--- config.mk ---
export PLATFORM = ihp-sg13g2
export DESIGN_NAME = tile_obi2axi_data_bridge_flat
export DESIGN_NICKNAME = d
export VERILOG_FILES = /design/src/rtl/tile_obi2axi_data_bridge_if.sv /design/src/rtl/tile_obi2axi_data_bridge.sv /design/src/flat_wrapper.sv
export SDC_FILE = /design/constraint.sdc
export NUM_CORES = 1
export LEC_CHECK = 0
export ABC_AREA = 1
export BUFFER_PORTS_ARGS = -buffer_cell sg13g2_buf_4
export CORE_ASPECT_RATIO = 0.8
export CORE_MARGIN = 22
export CORE_UTILIZATION = 45
export CTS_CLUSTER_DIAMETER = 60
export CTS_CLUSTER_SIZE = 5
export DETAILED_ROUTE_END_ITERATION = 8
export PLACE_DENSITY = 0.85
export SYNTH_ARGS = -nofsm -noshare
export SYNTH_HDL_FRONTEND = slang
export SYNTH_SLANG_ARGS = --single-unit
--- constraint.sdc ---
create_clock -name clk_i -period 5.1 [get_ports clk_i]
set_clock_uncertainty 0.05 [all_clocks]
set_input_delay 0.765 -clock clk_i [delete_from_list [all_inputs] [get_ports clk_i]]
set_output_delay 0.765 -clock clk_i [all_outputs]
set_load 0.02 [all_outputs]
--- src/rtl/tile_obi2axi_data_bridge_if.sv ---
// OBI data port plus single-beat AXI4 data channels seen by the tile OBI-to-AXI bridge.
// The slave modport is the bridge's view; the master modport is the core/memory side.
interface tile_obi2axi_data_bridge_if #(
   parameter int unsigned ADDR_W     = 32,
   parameter int unsigned DATA_W     = 32,
   parameter int unsigned AXI_DATA_W = 64
);
   logic                    obi_req_i;
   logic                    obi_gnt_o;
   logic [ADDR_W-1:0]       obi_addr_i;
   logic                    obi_we_i;
   logic [DATA_W/8-1:0]     obi_be_i;
   logic [DATA_W-1:0]       obi_wdata_i;
   logic                    obi_rvalid_o;
   logic [DATA_W-1:0]       obi_rdata_o;
   logic                    obi_err_o;

   logic                    axi_aw_valid_o;
   logic                    axi_aw_ready_i;
   logic [ADDR_W-1:0]       axi_aw_addr_o;
   logic [2:0]              axi_aw_size_o;

   logic                    axi_w_valid_o;
   logic                    axi_w_ready_i;
   logic [AXI_DATA_W-1:0]   axi_w_data_o;
   logic [AXI_DATA_W/8-1:0] axi_w_strb_o;
   logic                    axi_w_last_o;

   logic                    axi_b_valid_i;
   logic                    axi_b_ready_o;
   logic [1:0]              axi_b_resp_i;

   logic                    axi_ar_valid_o;
   logic                    axi_ar_ready_i;
   logic [ADDR_W-1:0]       axi_ar_addr_o;
   logic [2:0]              axi_ar_size_o;

   logic                    axi_r_valid_i;
   logic                    axi_r_ready_o;
   logic [AXI_DATA_W-1:0]   axi_r_data_i;
   logic [1:0]              axi_r_resp_i;
   logic                    axi_r_last_i;

   modport slave (
      input  obi_req_i, obi_addr_i, obi_we_i, obi_be_i, obi_wdata_i,
      output obi_gnt_o, obi_rvalid_o, obi_rdata_o, obi_err_o,
      output axi_aw_valid_o, axi_aw_addr_o, axi_aw_size_o,
      input  axi_aw_ready_i,
      output axi_w_valid_o, axi_w_data_o, axi_w_strb_o, axi_w_last_o,
      input  axi_w_ready_i,
      input  axi_b_valid_i, axi_b_resp_i,
      output axi_b_ready_o,
      output axi_ar_valid_o, axi_ar_addr_o, axi_ar_size_o,
      input  axi_ar_ready_i,
      input  axi_r_valid_i, axi_r_data_i, axi_r_resp_i, axi_r_last_i,
      output axi_r_ready_o
   );

   modport master (
      output obi_req_i, obi_addr_i, obi_we_i, obi_be_i, obi_wdata_i,
      input  obi_gnt_o, obi_rvalid_o, obi_rdata_o, obi_err_o,
      input  axi_aw_valid_o, axi_aw_addr_o, axi_aw_size_o,
      output axi_aw_ready_i,
      input  axi_w_valid_o, axi_w_data_o, axi_w_strb_o, axi_w_last_o,
      output axi_w_ready_i,
      output axi_b_valid_i, axi_b_resp_i,
      input  axi_b_ready_o,
      input  axi_ar_valid_o, axi_ar_addr_o, axi_ar_size_o,
      output axi_ar_ready_i,
      output axi_r_valid_i, axi_r_data_i, axi_r_resp_i, axi_r_last_i,
      input  axi_r_ready_o
   );
endinterface

--- src/rtl/tile_obi2axi_data_bridge.sv ---
// Tile core OBI data port to single-beat AXI4 bridge: one access in flight,
// byte-lane steering, AXI error mapping and a B/R response watchdog.
module tile_obi2axi_data_bridge #(
   parameter int unsigned ADDR_W     = 32,
   parameter int unsigned DATA_W     = 32,
   parameter int unsigned AXI_DATA_W = 64,
   parameter int unsigned TIMEOUT    = 1024
) (
   input  logic                            clk_i,
   input  logic                            rst_i,
   tile_obi2axi_data_bridge_if.slave       bus,
   output logic                            busy_o
);

   localparam int unsigned BE_W    = DATA_W / 8;
   localparam int unsigned STRB_W  = AXI_DATA_W / 8;
   localparam int unsigned N_LANES = AXI_DATA_W / DATA_W;
   localparam int unsigned LANE_W  = (N_LANES > 1) ? $clog2(N_LANES) : 1;
   localparam int unsigned BOFF_W  = $clog2(BE_W);
   localparam int unsigned CNT_W   = (TIMEOUT > 1) ? $clog2(TIMEOUT + 1) : 1;
   localparam logic [2:0]       AXI_SIZE = 3'(BOFF_W);
   localparam bit               WD_EN    = (TIMEOUT != 0);
   localparam logic [CNT_W-1:0] WD_LAST  = CNT_W'((TIMEOUT == 0) ? 0 : TIMEOUT - 1);

   typedef enum logic [2:0] {IDLE, WRITE, WRESP, READ, RRESP, RSP} state_e;

   state_e                state_q, state_d;
   logic [ADDR_W-1:0]     addr_q;
   logic [LANE_W-1:0]     lane_q, lane_in;
   logic [AXI_DATA_W-1:0] wdata_q;
   logic [STRB_W-1:0]     strb_q;
   logic                  aw_valid_q, aw_valid_d;
   logic                  w_valid_q, w_valid_d;
   logic                  ar_valid_q, ar_valid_d;
   logic                  b_ready_q, r_ready_q;
   logic                  rvalid_q, err_q, busy_q;
   logic [DATA_W-1:0]     rdata_q;
   logic [CNT_W-1:0]      wd_cnt_q;

   logic                  capture, wd_clr, rsp_load, rsp_err_d, wd_expired;
   logic [DATA_W-1:0]     rsp_rdata_d, r_slice;
   logic                  unused_bits;

   // Lane of the AXI beat that carries this OBI word
   if (N_LANES > 1) begin : g_lane
      assign lane_in = bus.obi_addr_i[BOFF_W +: LANE_W];
   end else begin : g_no_lane
      assign lane_in = '0;
   end

   assign r_slice     = bus.axi_r_data_i[32'(lane_q) * DATA_W +: DATA_W];
   assign wd_expired  = WD_EN && (wd_cnt_q == WD_LAST);
   assign unused_bits = ^{bus.axi_b_resp_i[0], bus.axi_r_resp_i[0], bus.axi_r_last_i};

   always_ff @(posedge clk_i or posedge rst_i) begin
      if (rst_i) state_q <= IDLE;
      else       state_q <= state_d;
   end

   always_comb begin
      state_d     = state_q;
      aw_valid_d  = aw_valid_q;
      w_valid_d   = w_valid_q;
      ar_valid_d  = ar_valid_q;
      capture     = 1'b0;
      wd_clr      = 1'b0;
      rsp_load    = 1'b0;
      rsp_err_d   = 1'b0;
      rsp_rdata_d = '0;
      unique case (state_q)
         IDLE: begin
            if (bus.obi_req_i) begin
               capture = 1'b1;
               if (bus.obi_we_i) begin
                  state_d    = WRITE;
                  aw_valid_d = 1'b1;
                  w_valid_d  = 1'b1;
               end else begin
                  state_d    = READ;
                  ar_valid_d = 1'b1;
               end
            end
         end
         WRITE: begin
            if (aw_valid_q && bus.axi_aw_ready_i) aw_valid_d = 1'b0;
            if (w_valid_q && bus.axi_w_ready_i)   w_valid_d  = 1'b0;
            if (!aw_valid_d && !w_valid_d) begin
               state_d = WRESP;
               wd_clr  = 1'b1;
            end
         end
         WRESP: begin
            if (bus.axi_b_valid_i) begin
               rsp_load  = 1'b1;
               rsp_err_d = bus.axi_b_resp_i[1];
               state_d   = RSP;
            end else if (wd_expired) begin
               rsp_load  = 1'b1;
               rsp_err_d = 1'b1;
               state_d   = RSP;
            end
         end
         READ: begin
            if (bus.axi_ar_ready_i) begin
               ar_valid_d = 1'b0;
               state_d    = RRESP;
               wd_clr     = 1'b1;
            end
         end
         RRESP: begin
            if (bus.axi_r_valid_i) begin
               rsp_load    = 1'b1;
               rsp_err_d   = bus.axi_r_resp_i[1];
               rsp_rdata_d = r_slice;
               state_d     = RSP;
            end else if (wd_expired) begin
               rsp_load  = 1'b1;
               rsp_err_d = 1'b1;
               state_d   = RSP;
            end
         end
         RSP:     state_d = IDLE;
         default: state_d = IDLE;
      endcase
   end

   // Handshake and response registers; B/R stay ready in IDLE to absorb late beats
   always_ff @(posedge clk_i or posedge rst_i) begin
      if (rst_i) begin
         aw_valid_q <= 1'b0;
         w_valid_q  <= 1'b0;
         ar_valid_q <= 1'b0;
         b_ready_q  <= 1'b0;
         r_ready_q  <= 1'b0;
         rvalid_q   <= 1'b0;
         err_q      <= 1'b0;
         rdata_q    <= '0;
         busy_q     <= 1'b0;
      end else begin
         aw_valid_q <= aw_valid_d;
         w_valid_q  <= w_valid_d;
         ar_valid_q <= ar_valid_d;
         b_ready_q  <= (state_d == IDLE) || (state_d == WRESP);
         r_ready_q  <= (state_d == IDLE) || (state_d == RRESP);
         rvalid_q   <= rsp_load;
         err_q      <= rsp_load ? rsp_err_d : 1'b0;
         if (rsp_load) rdata_q <= rsp_rdata_d;
         busy_q     <= (state_d != IDLE);
      end
   end

   // Request payload, steered onto the AXI lane at grant time
   always_ff @(posedge clk_i or posedge rst_i) begin
      if (rst_i) begin
         addr_q  <= '0;
         lane_q  <= '0;
         wdata_q <= '0;
         strb_q  <= '0;
      end else if (capture) begin
         addr_q  <= bus.obi_addr_i;
         lane_q  <= lane_in;
         wdata_q <= {N_LANES{bus.obi_wdata_i}};
         strb_q  <= STRB_W'(bus.obi_be_i) << (32'(lane_in) * BE_W);
      end
   end

   always_ff @(posedge clk_i or posedge rst_i) begin
      if (rst_i)                                    wd_cnt_q <= '0;
      else if (wd_clr)                              wd_cnt_q <= '0;
      else if ((state_q == WRESP) || (state_q == RRESP)) wd_cnt_q <= wd_cnt_q + CNT_W'(1);
   end

   assign bus.obi_gnt_o      = (state_q == IDLE);
   assign bus.obi_rvalid_o   = rvalid_q;
   assign bus.obi_rdata_o    = rdata_q;
   assign bus.obi_err_o      = err_q;
   assign bus.axi_aw_valid_o = aw_valid_q;
   assign bus.axi_aw_addr_o  = addr_q;
   assign bus.axi_aw_size_o  = AXI_SIZE;
   assign bus.axi_w_valid_o  = w_valid_q;
   assign bus.axi_w_data_o   = wdata_q;
   assign bus.axi_w_strb_o   = strb_q;
   assign bus.axi_w_last_o   = 1'b1;
   assign bus.axi_b_ready_o  = b_ready_q;
   assign bus.axi_ar_valid_o = ar_valid_q;
   assign bus.axi_ar_addr_o  = addr_q;
   assign bus.axi_ar_size_o  = AXI_SIZE;
   assign bus.axi_r_ready_o  = r_ready_q;
   assign busy_o             = busy_q;

endmodule

--- src/flat_wrapper.sv ---
// flat-port wrapper written by rule: the top's interface ports become plain ports
module tile_obi2axi_data_bridge_flat 
#(
   parameter int unsigned ADDR_W     = 32,
   parameter int unsigned DATA_W     = 32,
   parameter int unsigned AXI_DATA_W = 64,
   parameter int unsigned TIMEOUT    = 1024
)
  (clk_i, rst_i, busy_o, bus_obi_req_i, bus_obi_addr_i, bus_obi_we_i, bus_obi_be_i, bus_obi_wdata_i, bus_obi_gnt_o, bus_obi_rvalid_o, bus_obi_rdata_o, bus_obi_err_o, bus_axi_aw_valid_o, bus_axi_aw_addr_o, bus_axi_aw_size_o, bus_axi_aw_ready_i, bus_axi_w_valid_o, bus_axi_w_data_o, bus_axi_w_strb_o, bus_axi_w_last_o, bus_axi_w_ready_i, bus_axi_b_valid_i, bus_axi_b_resp_i, bus_axi_b_ready_o, bus_axi_ar_valid_o, bus_axi_ar_addr_o, bus_axi_ar_size_o, bus_axi_ar_ready_i, bus_axi_r_valid_i, bus_axi_r_data_i, bus_axi_r_resp_i, bus_axi_r_last_i, bus_axi_r_ready_o);
  tile_obi2axi_data_bridge_if #(.ADDR_W(ADDR_W), .DATA_W(DATA_W), .AXI_DATA_W(AXI_DATA_W)) bus_i ();
  input  logic clk_i;
  input  logic rst_i;
  output logic busy_o;
  input wire logic [$bits(bus_i.obi_req_i)-1:0] bus_obi_req_i;
  input wire logic [$bits(bus_i.obi_addr_i)-1:0] bus_obi_addr_i;
  input wire logic [$bits(bus_i.obi_we_i)-1:0] bus_obi_we_i;
  input wire logic [$bits(bus_i.obi_be_i)-1:0] bus_obi_be_i;
  input wire logic [$bits(bus_i.obi_wdata_i)-1:0] bus_obi_wdata_i;
  output wire logic [$bits(bus_i.obi_gnt_o)-1:0] bus_obi_gnt_o;
  output wire logic [$bits(bus_i.obi_rvalid_o)-1:0] bus_obi_rvalid_o;
  output wire logic [$bits(bus_i.obi_rdata_o)-1:0] bus_obi_rdata_o;
  output wire logic [$bits(bus_i.obi_err_o)-1:0] bus_obi_err_o;
  output wire logic [$bits(bus_i.axi_aw_valid_o)-1:0] bus_axi_aw_valid_o;
  output wire logic [$bits(bus_i.axi_aw_addr_o)-1:0] bus_axi_aw_addr_o;
  output wire logic [$bits(bus_i.axi_aw_size_o)-1:0] bus_axi_aw_size_o;
  input wire logic [$bits(bus_i.axi_aw_ready_i)-1:0] bus_axi_aw_ready_i;
  output wire logic [$bits(bus_i.axi_w_valid_o)-1:0] bus_axi_w_valid_o;
  output wire logic [$bits(bus_i.axi_w_data_o)-1:0] bus_axi_w_data_o;
  output wire logic [$bits(bus_i.axi_w_strb_o)-1:0] bus_axi_w_strb_o;
  output wire logic [$bits(bus_i.axi_w_last_o)-1:0] bus_axi_w_last_o;
  input wire logic [$bits(bus_i.axi_w_ready_i)-1:0] bus_axi_w_ready_i;
  input wire logic [$bits(bus_i.axi_b_valid_i)-1:0] bus_axi_b_valid_i;
  input wire logic [$bits(bus_i.axi_b_resp_i)-1:0] bus_axi_b_resp_i;
  output wire logic [$bits(bus_i.axi_b_ready_o)-1:0] bus_axi_b_ready_o;
  output wire logic [$bits(bus_i.axi_ar_valid_o)-1:0] bus_axi_ar_valid_o;
  output wire logic [$bits(bus_i.axi_ar_addr_o)-1:0] bus_axi_ar_addr_o;
  output wire logic [$bits(bus_i.axi_ar_size_o)-1:0] bus_axi_ar_size_o;
  input wire logic [$bits(bus_i.axi_ar_ready_i)-1:0] bus_axi_ar_ready_i;
  input wire logic [$bits(bus_i.axi_r_valid_i)-1:0] bus_axi_r_valid_i;
  input wire logic [$bits(bus_i.axi_r_data_i)-1:0] bus_axi_r_data_i;
  input wire logic [$bits(bus_i.axi_r_resp_i)-1:0] bus_axi_r_resp_i;
  input wire logic [$bits(bus_i.axi_r_last_i)-1:0] bus_axi_r_last_i;
  output wire logic [$bits(bus_i.axi_r_ready_o)-1:0] bus_axi_r_ready_o;
  assign bus_i.obi_req_i = bus_obi_req_i;
  assign bus_i.obi_addr_i = bus_obi_addr_i;
  assign bus_i.obi_we_i = bus_obi_we_i;
  assign bus_i.obi_be_i = bus_obi_be_i;
  assign bus_i.obi_wdata_i = bus_obi_wdata_i;
  assign bus_obi_gnt_o = bus_i.obi_gnt_o;
  assign bus_obi_rvalid_o = bus_i.obi_rvalid_o;
  assign bus_obi_rdata_o = bus_i.obi_rdata_o;
  assign bus_obi_err_o = bus_i.obi_err_o;
  assign bus_axi_aw_valid_o = bus_i.axi_aw_valid_o;
  assign bus_axi_aw_addr_o = bus_i.axi_aw_addr_o;
  assign bus_axi_aw_size_o = bus_i.axi_aw_size_o;
  assign bus_i.axi_aw_ready_i = bus_axi_aw_ready_i;
  assign bus_axi_w_valid_o = bus_i.axi_w_valid_o;
  assign bus_axi_w_data_o = bus_i.axi_w_data_o;
  assign bus_axi_w_strb_o = bus_i.axi_w_strb_o;
  assign bus_axi_w_last_o = bus_i.axi_w_last_o;
  assign bus_i.axi_w_ready_i = bus_axi_w_ready_i;
  assign bus_i.axi_b_valid_i = bus_axi_b_valid_i;
  assign bus_i.axi_b_resp_i = bus_axi_b_resp_i;
  assign bus_axi_b_ready_o = bus_i.axi_b_ready_o;
  assign bus_axi_ar_valid_o = bus_i.axi_ar_valid_o;
  assign bus_axi_ar_addr_o = bus_i.axi_ar_addr_o;
  assign bus_axi_ar_size_o = bus_i.axi_ar_size_o;
  assign bus_i.axi_ar_ready_i = bus_axi_ar_ready_i;
  assign bus_i.axi_r_valid_i = bus_axi_r_valid_i;
  assign bus_i.axi_r_data_i = bus_axi_r_data_i;
  assign bus_i.axi_r_resp_i = bus_axi_r_resp_i;
  assign bus_i.axi_r_last_i = bus_axi_r_last_i;
  assign bus_axi_r_ready_o = bus_i.axi_r_ready_o;
  tile_obi2axi_data_bridge #(.ADDR_W(ADDR_W), .DATA_W(DATA_W), .AXI_DATA_W(AXI_DATA_W), .TIMEOUT(TIMEOUT)) u_core (.clk_i(clk_i), .rst_i(rst_i), .bus(bus_i), .busy_o(busy_o));
endmodule
==> results of run 1 <==
[routing by layer]
| layer | global-route usage (%) | vias to the layer above |
|---|---|---|
| Metal1 | - | 2573 |
| Metal5 | 0 | - |
| Metal2 | 24.8 | 2278 |
| Metal4 | 0 | 0 |
| Metal3 | 16.0 | 76 |
[state kept, by name, indices dropped and copies added, names as in the netlist]
name and cells:
u_core.bus.axi_ar_addr_o 32, u_core.bus.axi_ar_valid_o 1, u_core.bus.axi_aw_valid_o 1, u_core.bus.axi_b_ready_o 1, u_core.bus.axi_r_ready_o 1, u_core.bus.axi_w_data_o 32
u_core.bus.axi_w_strb_o 8, u_core.bus.axi_w_valid_o 1, u_core.bus.obi_err_o 1, u_core.bus.obi_rdata_o 32, u_core.bus.obi_rvalid_o 1, u_core.busy_o 1
u_core.state_q 3, u_core.wd_cnt_q 11
[report_power, final]
group          switching (mW)  internal (mW)
registers               0.218           1.91
clock network           0.371          0.928
logic                   0.920          0.981
[area by class of cell]
type / count / area, µm² / share of cell area, %
Sequential cell: 126 / 6170 / 37.8
Timing Repair Buffer: 372 / 5020 / 30.7
Multi-Input combinational cell: 297 / 3240 / 19.8
Clock buffer: 49 / 1500 / 9.21
Inverter: 63 / 345 / 2.11
Tie cell: 7 / 50.8 / 0.311
Clock inverter: 2 / 10.9 / 0.0666
[Yosys cell counts]
library cell,instances,area (µm²)
a21o_1,5,63.5
a21oi_1,4,36.3
a21oi_2,1,14.5
a22oi_1,1,10.8
and2_1,1,9.07
and3_1,1,12.7
buf_1,83,602
buf_2,3,27.2
buf_4,6,87.1
buf_8,4,94.3
dfrbpq_1,126,6170
inv_1,62,337
inv_2,1,7.26
mux2_1,63,1140
nand2_1,27,196
nand2_2,1,10.9
nand2b_1,66,599
nand3_1,3,27.2
nand4_1,1,10.9
nor2_1,23,167
nor2_2,2,21.8
nor2b_1,3,27.2
nor3_1,14,127
nor3_2,2,32.7
nor4_1,3,32.7
o21ai_1,75,680
tiehi,1,7.26
tielo,1,7.26
xor2_1,1,14.5
[cell families after synthesis]
family          Yosys count
xor+xnor                  1
simple gates            147
compound gates           86
buf+inv                 159
flops                   126
other cells               2
mux                      63
[path summary, 6_finish.rpt]
check / startpoint / end / slack [ns] / depth (start not counted)
worst max-delay path: u_core.state_q[2]$_DFF_PP0_ / u_core.bus.axi_ar_addr_o[23]$_DFFE_PP0P_ / 2.96 / 8
worst min-delay path: u_core.wd_cnt_q[1]$_DFFE_PP0P_ / u_core.wd_cnt_q[1]$_DFFE_PP0P_ / 0.24 / 2
worst max register to register: u_core.state_q[2]$_DFF_PP0_ / u_core.bus.axi_ar_addr_o[23]$_DFFE_PP0P_ / 2.96 / 8
worst min register to register: u_core.wd_cnt_q[1]$_DFFE_PP0P_ / u_core.wd_cnt_q[1]$_DFFE_PP0P_ / 0.24 / 2
max in group asynchronous: rst_i / u_core.bus.obi_rdata_o[24]$_DFFE_PP0P_ / 3.26 / 7
min in group asynchronous: rst_i / u_core.bus.axi_ar_addr_o[27]$_DFFE_PP0P_ / 0.67 / 2
[worst register-to-register path, stage by stage, from the launching register on]
cell	delay [ns]
dfrbpq_1	0.23
nor3_1	0.23
nand2_1	0.35
buf_1	0.26
buf_1	0.19
buf_1	0.14
buf_1	0.16
buf_1	0.22
mux2_1	0.20
==> metrics.md, run 1 <==
| Metric | Value |
|---|---|
| Critical path peak fanout | `8` |
| Initial Util | `45.5%` |
| DR WL Metal3 | `13.6 mm` |
| RSZ-0062 raised after global routing | `false` |
| Overflow left after global routing | `0` |
| Post-place setup slack | `2.63 ns` |
| Nets | `1062` |
| Total wire length | `29.8 mm` |
| Setup ws final | `2.96 ns` |
| Post-route cell area | `16300 µm²` |
| Clk slew on worst S/H paths | `0.03 ns` |
| Core area | `23300 µm²` |
| Hold WC Path Type | `register to register` |
| Total power draw | `5.33 mW` |
| Ant. Diodes | `0` |
| Non-filler cells, final | `916` |
| DIE AREA | `39000 µm²` |
| Detailed router's first-iteration violation count | `292` |
| Final Slew Violations | `0` |
| Netlist cell types | `29` |
| Worst path bufs/invs | `5` |
| Hold Violations, Final | `0` |
| Max incr delay on CP | `0.35 ns` |
| Worst skew pair latency | `0.36 ns` |
| P&R area growth vs syn | `54.4%` |
| Crit-path cells | `nor3_1 -> nand2_1 -> buf_1 -> buf_1 -> buf_1 -> buf_1 -> buf_1 -> mux2_1` |
| Initial antenna violation count | `0` |
| Share of layout cells above drive strength 1 | `40.9%` |
| MaxCap Viol Count | `0` |
| Tap Count | `0` |
| Cells after DPL | `865` |
| Metal4 Routed Length | `460 µm` |
| Post-CTS sizing | `0` |
| Number of remaining DRC errors | `0` |
| Metal2 WL | `15.7 mm` |
| Fmax | `468 MHz` |
| Commonest non-fill, non-tap cell in the layout | `buf_4` |
| Dpl hpwl | `23.5 mm` |
| Port buffer count | `319` |
| Clock Path Buffers | `3` |
| XOR/XNOR share of the synthesized area | `0.137%` |
| Setup bufs post-CTS | `0` |
| Slew HR | `87.6%` |
| Hold buffers post-CTS | `0` |
| Compound-Gate Fraction of Synth Area | `7.61%` |
| H-tree level count | `5` |
| Fin crit period | `2.14 ns` |
| Hold_ws | `0.243 ns` |
| Synthesized area per cell | `18.1 µm²` |
| Via/cell ratio | `5.38` |
| Final setup viols | `0` |
| P_leak | `615 nW` |
| Setup CP Type | `register to register` |
| Critical path's slowest cell | `nand2_1` |
| Gr usage total | `9.98%` |
| CTS Sinks | `126` |
| Sequential area share after synthesis | `58.3%` |
| Mapped Area | `10600 µm²` |
| Inserted Clock Buffers | `49` |
| Commonest non-fill, non-tap cells in the layout | `buf_4, dfrbpq_1, o21ai_1` |
| GP Congestion | `0.612` |
| Main combinational cell family by area after synthesis | `simple AND/OR/NAND/NOR gates` |
| Outcome | `finished with violations` |
| Root Driver | `buf_8` |
| ANT nets after route | `0` |
| #FFs+latches synth | `126` |
| WL/cell | `32.5 µm` |
| Drt pass-1 iters | `4` |
| YS warnings | `1` |
| CP Data Arrival Time | `2.33 ns` |
| Die extent in y | `181 µm` |
| Number of fill cells | `980` |
| Layout Utilization | `70.2%` |
| IR drop worst, VDD | `0.00671 V` |
| Fin Setup TNS | `0 ns` |
| Top Metal Used | `Metal4` |
| First-pass GRT wire length | `42.9 mm` |
| Vias | `4927` |
| CP Data Required Time | `5.29 ns` |
| Largest net degree at the start of global routing | `17` |
| Critical Path Sink Type | `register` |
| Failing checks | `fanout limit` |
| TritonCTS clock tree | `done` |
| Vias in the first global route | `5308` |
| Largest delay share family, worst path | `buffers and inverters` |
| I/O Pins | `330` |
| Mux cell area share after synthesis | `10.8%` |
| DP Area | `14800 µm²` |
| Final period utilization | `41.9%` |
| Worst Setup Start Kind | `register` |
| FP Rows | `36` |
| Simple logic cell fraction of the synthesized area | `12.0%` |
| Cell mode on critical path | `buf_1` |
| Die X | `215 µm` |
| Max-fanout violation count | `1` |
| Pwr Density | `327 nW/µm²` |
| Cells after Synth | `584` |
| Worst slew pin tran | `0.312 ns` |
(Power assumes the default switching activity.)
==> run 2: changes to the inputs <==
- CORE_UTILIZATION: 45 -> 43
- clock period: 5.1 -> 1.8 ns (I/O delays scaled with it)
==> metrics.md, run 2 (same netlist as run 1, synthesis figures left out) <==
| Metric | Value |
|---|---|
| Drt pass-1 iters | `4 (unchanged)` |
| Initial antenna violation count | `0 (unchanged)` |
| Pwr Density | `925 nW/µm² (was 327 nW/µm²)` |
| Fin crit period | `1.52 ns (was 2.14 ns)` |
| Overflow left after global routing | `0 (unchanged)` |
| I/O Pins | `330 (unchanged)` |
| IR drop worst, VDD | `0.0116 V (was 0.00671 V)` |
| CP Data Arrival Time | `1.72 ns (was 2.33 ns)` |
| Die X | `219 µm (was 215 µm)` |
| Post-CTS sizing | `0 (unchanged)` |
| Clk slew on worst S/H paths | `0.03 ns (about the same)` |
| Flop pwr share | `39.7% (was 40.0%)` |
| FP Rows | `36 (unchanged)` |
| Fmax | `657 MHz (was 468 MHz)` |
| Max-fanout violation count | `1 (unchanged)` |
| Failing checks | `fanout limit (unchanged)` |
| GP Congestion | `0.615 (was 0.612)` |
| Inserted Clock Buffers | `49 (unchanged)` |
| Number of remaining DRC errors | `0 (unchanged)` |
| Die extent in y | `184 µm (was 181 µm)` |
| Hold Violations, Final | `0 (unchanged)` |
| Vias in the first global route | `5355 (was 5308)` |
| WL/cell | `32.9 µm (was 32.5 µm)` |
| Switching Share | `28.4% (was 28.3%)` |
| First-pass GRT wire length | `43.6 mm (was 42.9 mm)` |
| Detailed router's first-iteration violation count | `225 (was 292)` |
| Cells after DPL | `870 (was 865)` |
| Crit-path cells | `nor3_1 -> nand2_1 -> buf_2 -> buf_1 -> mux2_1 (was nor3_1 -> nand2_1 -> buf_1 -> buf_1 -> buf_1 -> buf_1 -> buf_1 -> mux2_1)` |
| Setup bufs post-CTS | `0 (unchanged)` |
| Final Slew Violations | `0 (unchanged)` |
| P_leak | `644 nW (was 615 nW)` |
| Final setup viols | `0 (unchanged)` |
| Tap Count | `0 (unchanged)` |
| Commonest non-fill, non-tap cell in the layout | `buf_4 (unchanged)` |
| Slew HR | `88.6% (was 87.6%)` |
| Max incr delay on CP | `0.27 ns (was 0.35 ns)` |
| Hold buffers post-CTS | `0 (unchanged)` |
| Pint | `10.9 mW (was 3.82 mW)` |
| MaxCap Viol Count | `0 (unchanged)` |
| Gr usage total | `9.87% (was 9.98%)` |
| Share of layout cells above drive strength 1 | `41.7% (was 40.9%)` |
| Vias | `4908 (was 4927)` |
| RSZ-0062 raised after global routing | `false (unchanged)` |
| Critical Path Sink Type | `register (unchanged)` |
| Layout Utilization | `68.9% (was 70.2%)` |
| Setup CP Type | `register to register (unchanged)` |
| Hold WC Path Type | `primary input to register (was register to register)` |
| Worst Setup Start Kind | `register (unchanged)` |
| Critical path peak fanout | `8 (unchanged)` |
| Via/cell ratio | `5.33 (was 5.38)` |
| H-tree level count | `5 (unchanged)` |
| CTS Sinks | `126 (unchanged)` |
| Number of fill cells | `1037 (was 980)` |
| Worst slew pin tran | `0.286 ns (was 0.312 ns)` |
| ANT nets after route | `0 (unchanged)` |
| Fin Setup TNS | `0 ns (unchanged)` |
| DIE AREA | `40400 µm² (was 39000 µm²)` |
| Ant. Diodes | `0 (unchanged)` |
| P&R area growth vs syn | `55.3% (was 54.4%)` |
| Largest net degree at the start of global routing | `17 (unchanged)` |
| Initial Util | `44.4% (was 45.5%)` |
| Final period utilization | `84.5% (was 41.9%)` |
| Sw power | `4.31 mW (was 1.51 mW)` |
| Commonest non-fill, non-tap cells in the layout | `buf_4, dfrbpq_1, o21ai_1 (unchanged)` |
| Port buffer count | `319 (unchanged)` |
| TritonCTS clock tree | `done (unchanged)` |
| Part of the power in the clock network | `24.3% (was 24.4%)` |
| Hold_ws | `0.0451 ns (was 0.243 ns)` |
| Worst skew pair latency | `0.36 ns (about the same)` |
| Nets | `1067 (was 1062)` |
| Root Driver | `buf_8 (unchanged)` |
| CP Data Required Time | `1.99 ns (was 5.29 ns)` |
| Total wire length | `30.3 mm (was 29.8 mm)` |
| Critical path's slowest cell | `nor3_1 (was nand2_1)` |
| Comb pwr share | `36.0% (was 35.6%)` |
| Total power draw | `15.2 mW (was 5.33 mW)` |
| Core area | `23800 µm² (was 23300 µm²)` |
| Non-filler cells, final | `921 (was 916)` |
| Dpl hpwl | `24.3 mm (was 23.5 mm)` |
| Clock Path Buffers | `3 (unchanged)` |
| Outcome | `finished with violations (unchanged)` |
-- run 2: cell count changes in the layout (fill, tap and decap cells not counted) --
cell and delta:
buf_1 -3, inv_1 -1, buf_2 +4, buf_8 +2, inv_2 +1, buf_4 +2
-- run 2: area by class of cell --
class	instances	area [µm²]	share of cell area [%]
Multi-Input combinational cell	297	3240	19.7
Clock buffer	49	1500	9.16
Tie cell	7	50.8	0.309
Timing Repair Buffer	377	5110	31.1
Sequential cell	126	6170	37.6
Inverter	63	347	2.11
Clock inverter	2	10.9	0.0663
-- run 2: final timing paths --
path	startpoint	endpoint	slack [ns]	cells past startpoint
worst max-delay path	u_core.state_q[1]$_DFF_PP0_	u_core.bus.axi_ar_addr_o[13]$_DFFE_PP0P_	0.28	5
worst min-delay path	bus_obi_addr_i[8]	u_core.bus.axi_ar_addr_o[8]$_DFFE_PP0P_	0.05	2
worst max register to register	u_core.state_q[1]$_DFF_PP0_	u_core.bus.axi_ar_addr_o[13]$_DFFE_PP0P_	0.28	5
worst min register to register	u_core.bus.axi_w_strb_o[7]$_DFFE_PP0P_	u_core.bus.axi_w_strb_o[7]$_DFFE_PP0P_	0.24	2
max in group asynchronous	rst_i	u_core.bus.axi_ar_addr_o[19]$_DFFE_PP0P_	1.01	4
min in group asynchronous	rst_i	u_core.bus.axi_w_data_o[50]$_DFFE_PP0P_	0.12	2
-- run 2: critical path: cells and delay by family (launching register included) --
family,cells,cell delay [ns]
flops,1,0.21
mux,1,0.20
simple gates,2,0.54
buf+inv,2,0.40
-- run 2: routing by layer --
| metal | routed length [µm] | part of all wire, % | GRT usage, % | vias to the layer above |
|---|---|---|---|---|
| Metal1 | - | - | - | 2593 |
| Metal2 | 16600 | 55 | 24.9 | 2263 |
| Metal3 | 13300 | 44 | 15.7 | 50 |
| Metal4 | 324 | 1.1 | 0 | 2 |
| Metal5 | 28 | 0.092 | 0 | - |
-- run 2: power by group through the flow --
stage	clock network (mW)	logic, mW	registers [mW]
after floorplan	0	2.39	6.43
after global placement	0	5.37	6.02
after detailed placement	0	5.46	6.05
after CTS	3.73	5.52	6.05
after global routing	3.87	5.82	6.15
final	3.70	5.47	6.03
-- run 2: stage by stage --
stage          cell area, µm²  setup WS (ns)
3_5_place_dp            14900          0.294
6_report                16400          0.279
2_1_floorplan           10600          0.168
5_1_grt                 16400          0.156
3_3_place_gp            14900          0.318
4_1_cts                 16400          0.281
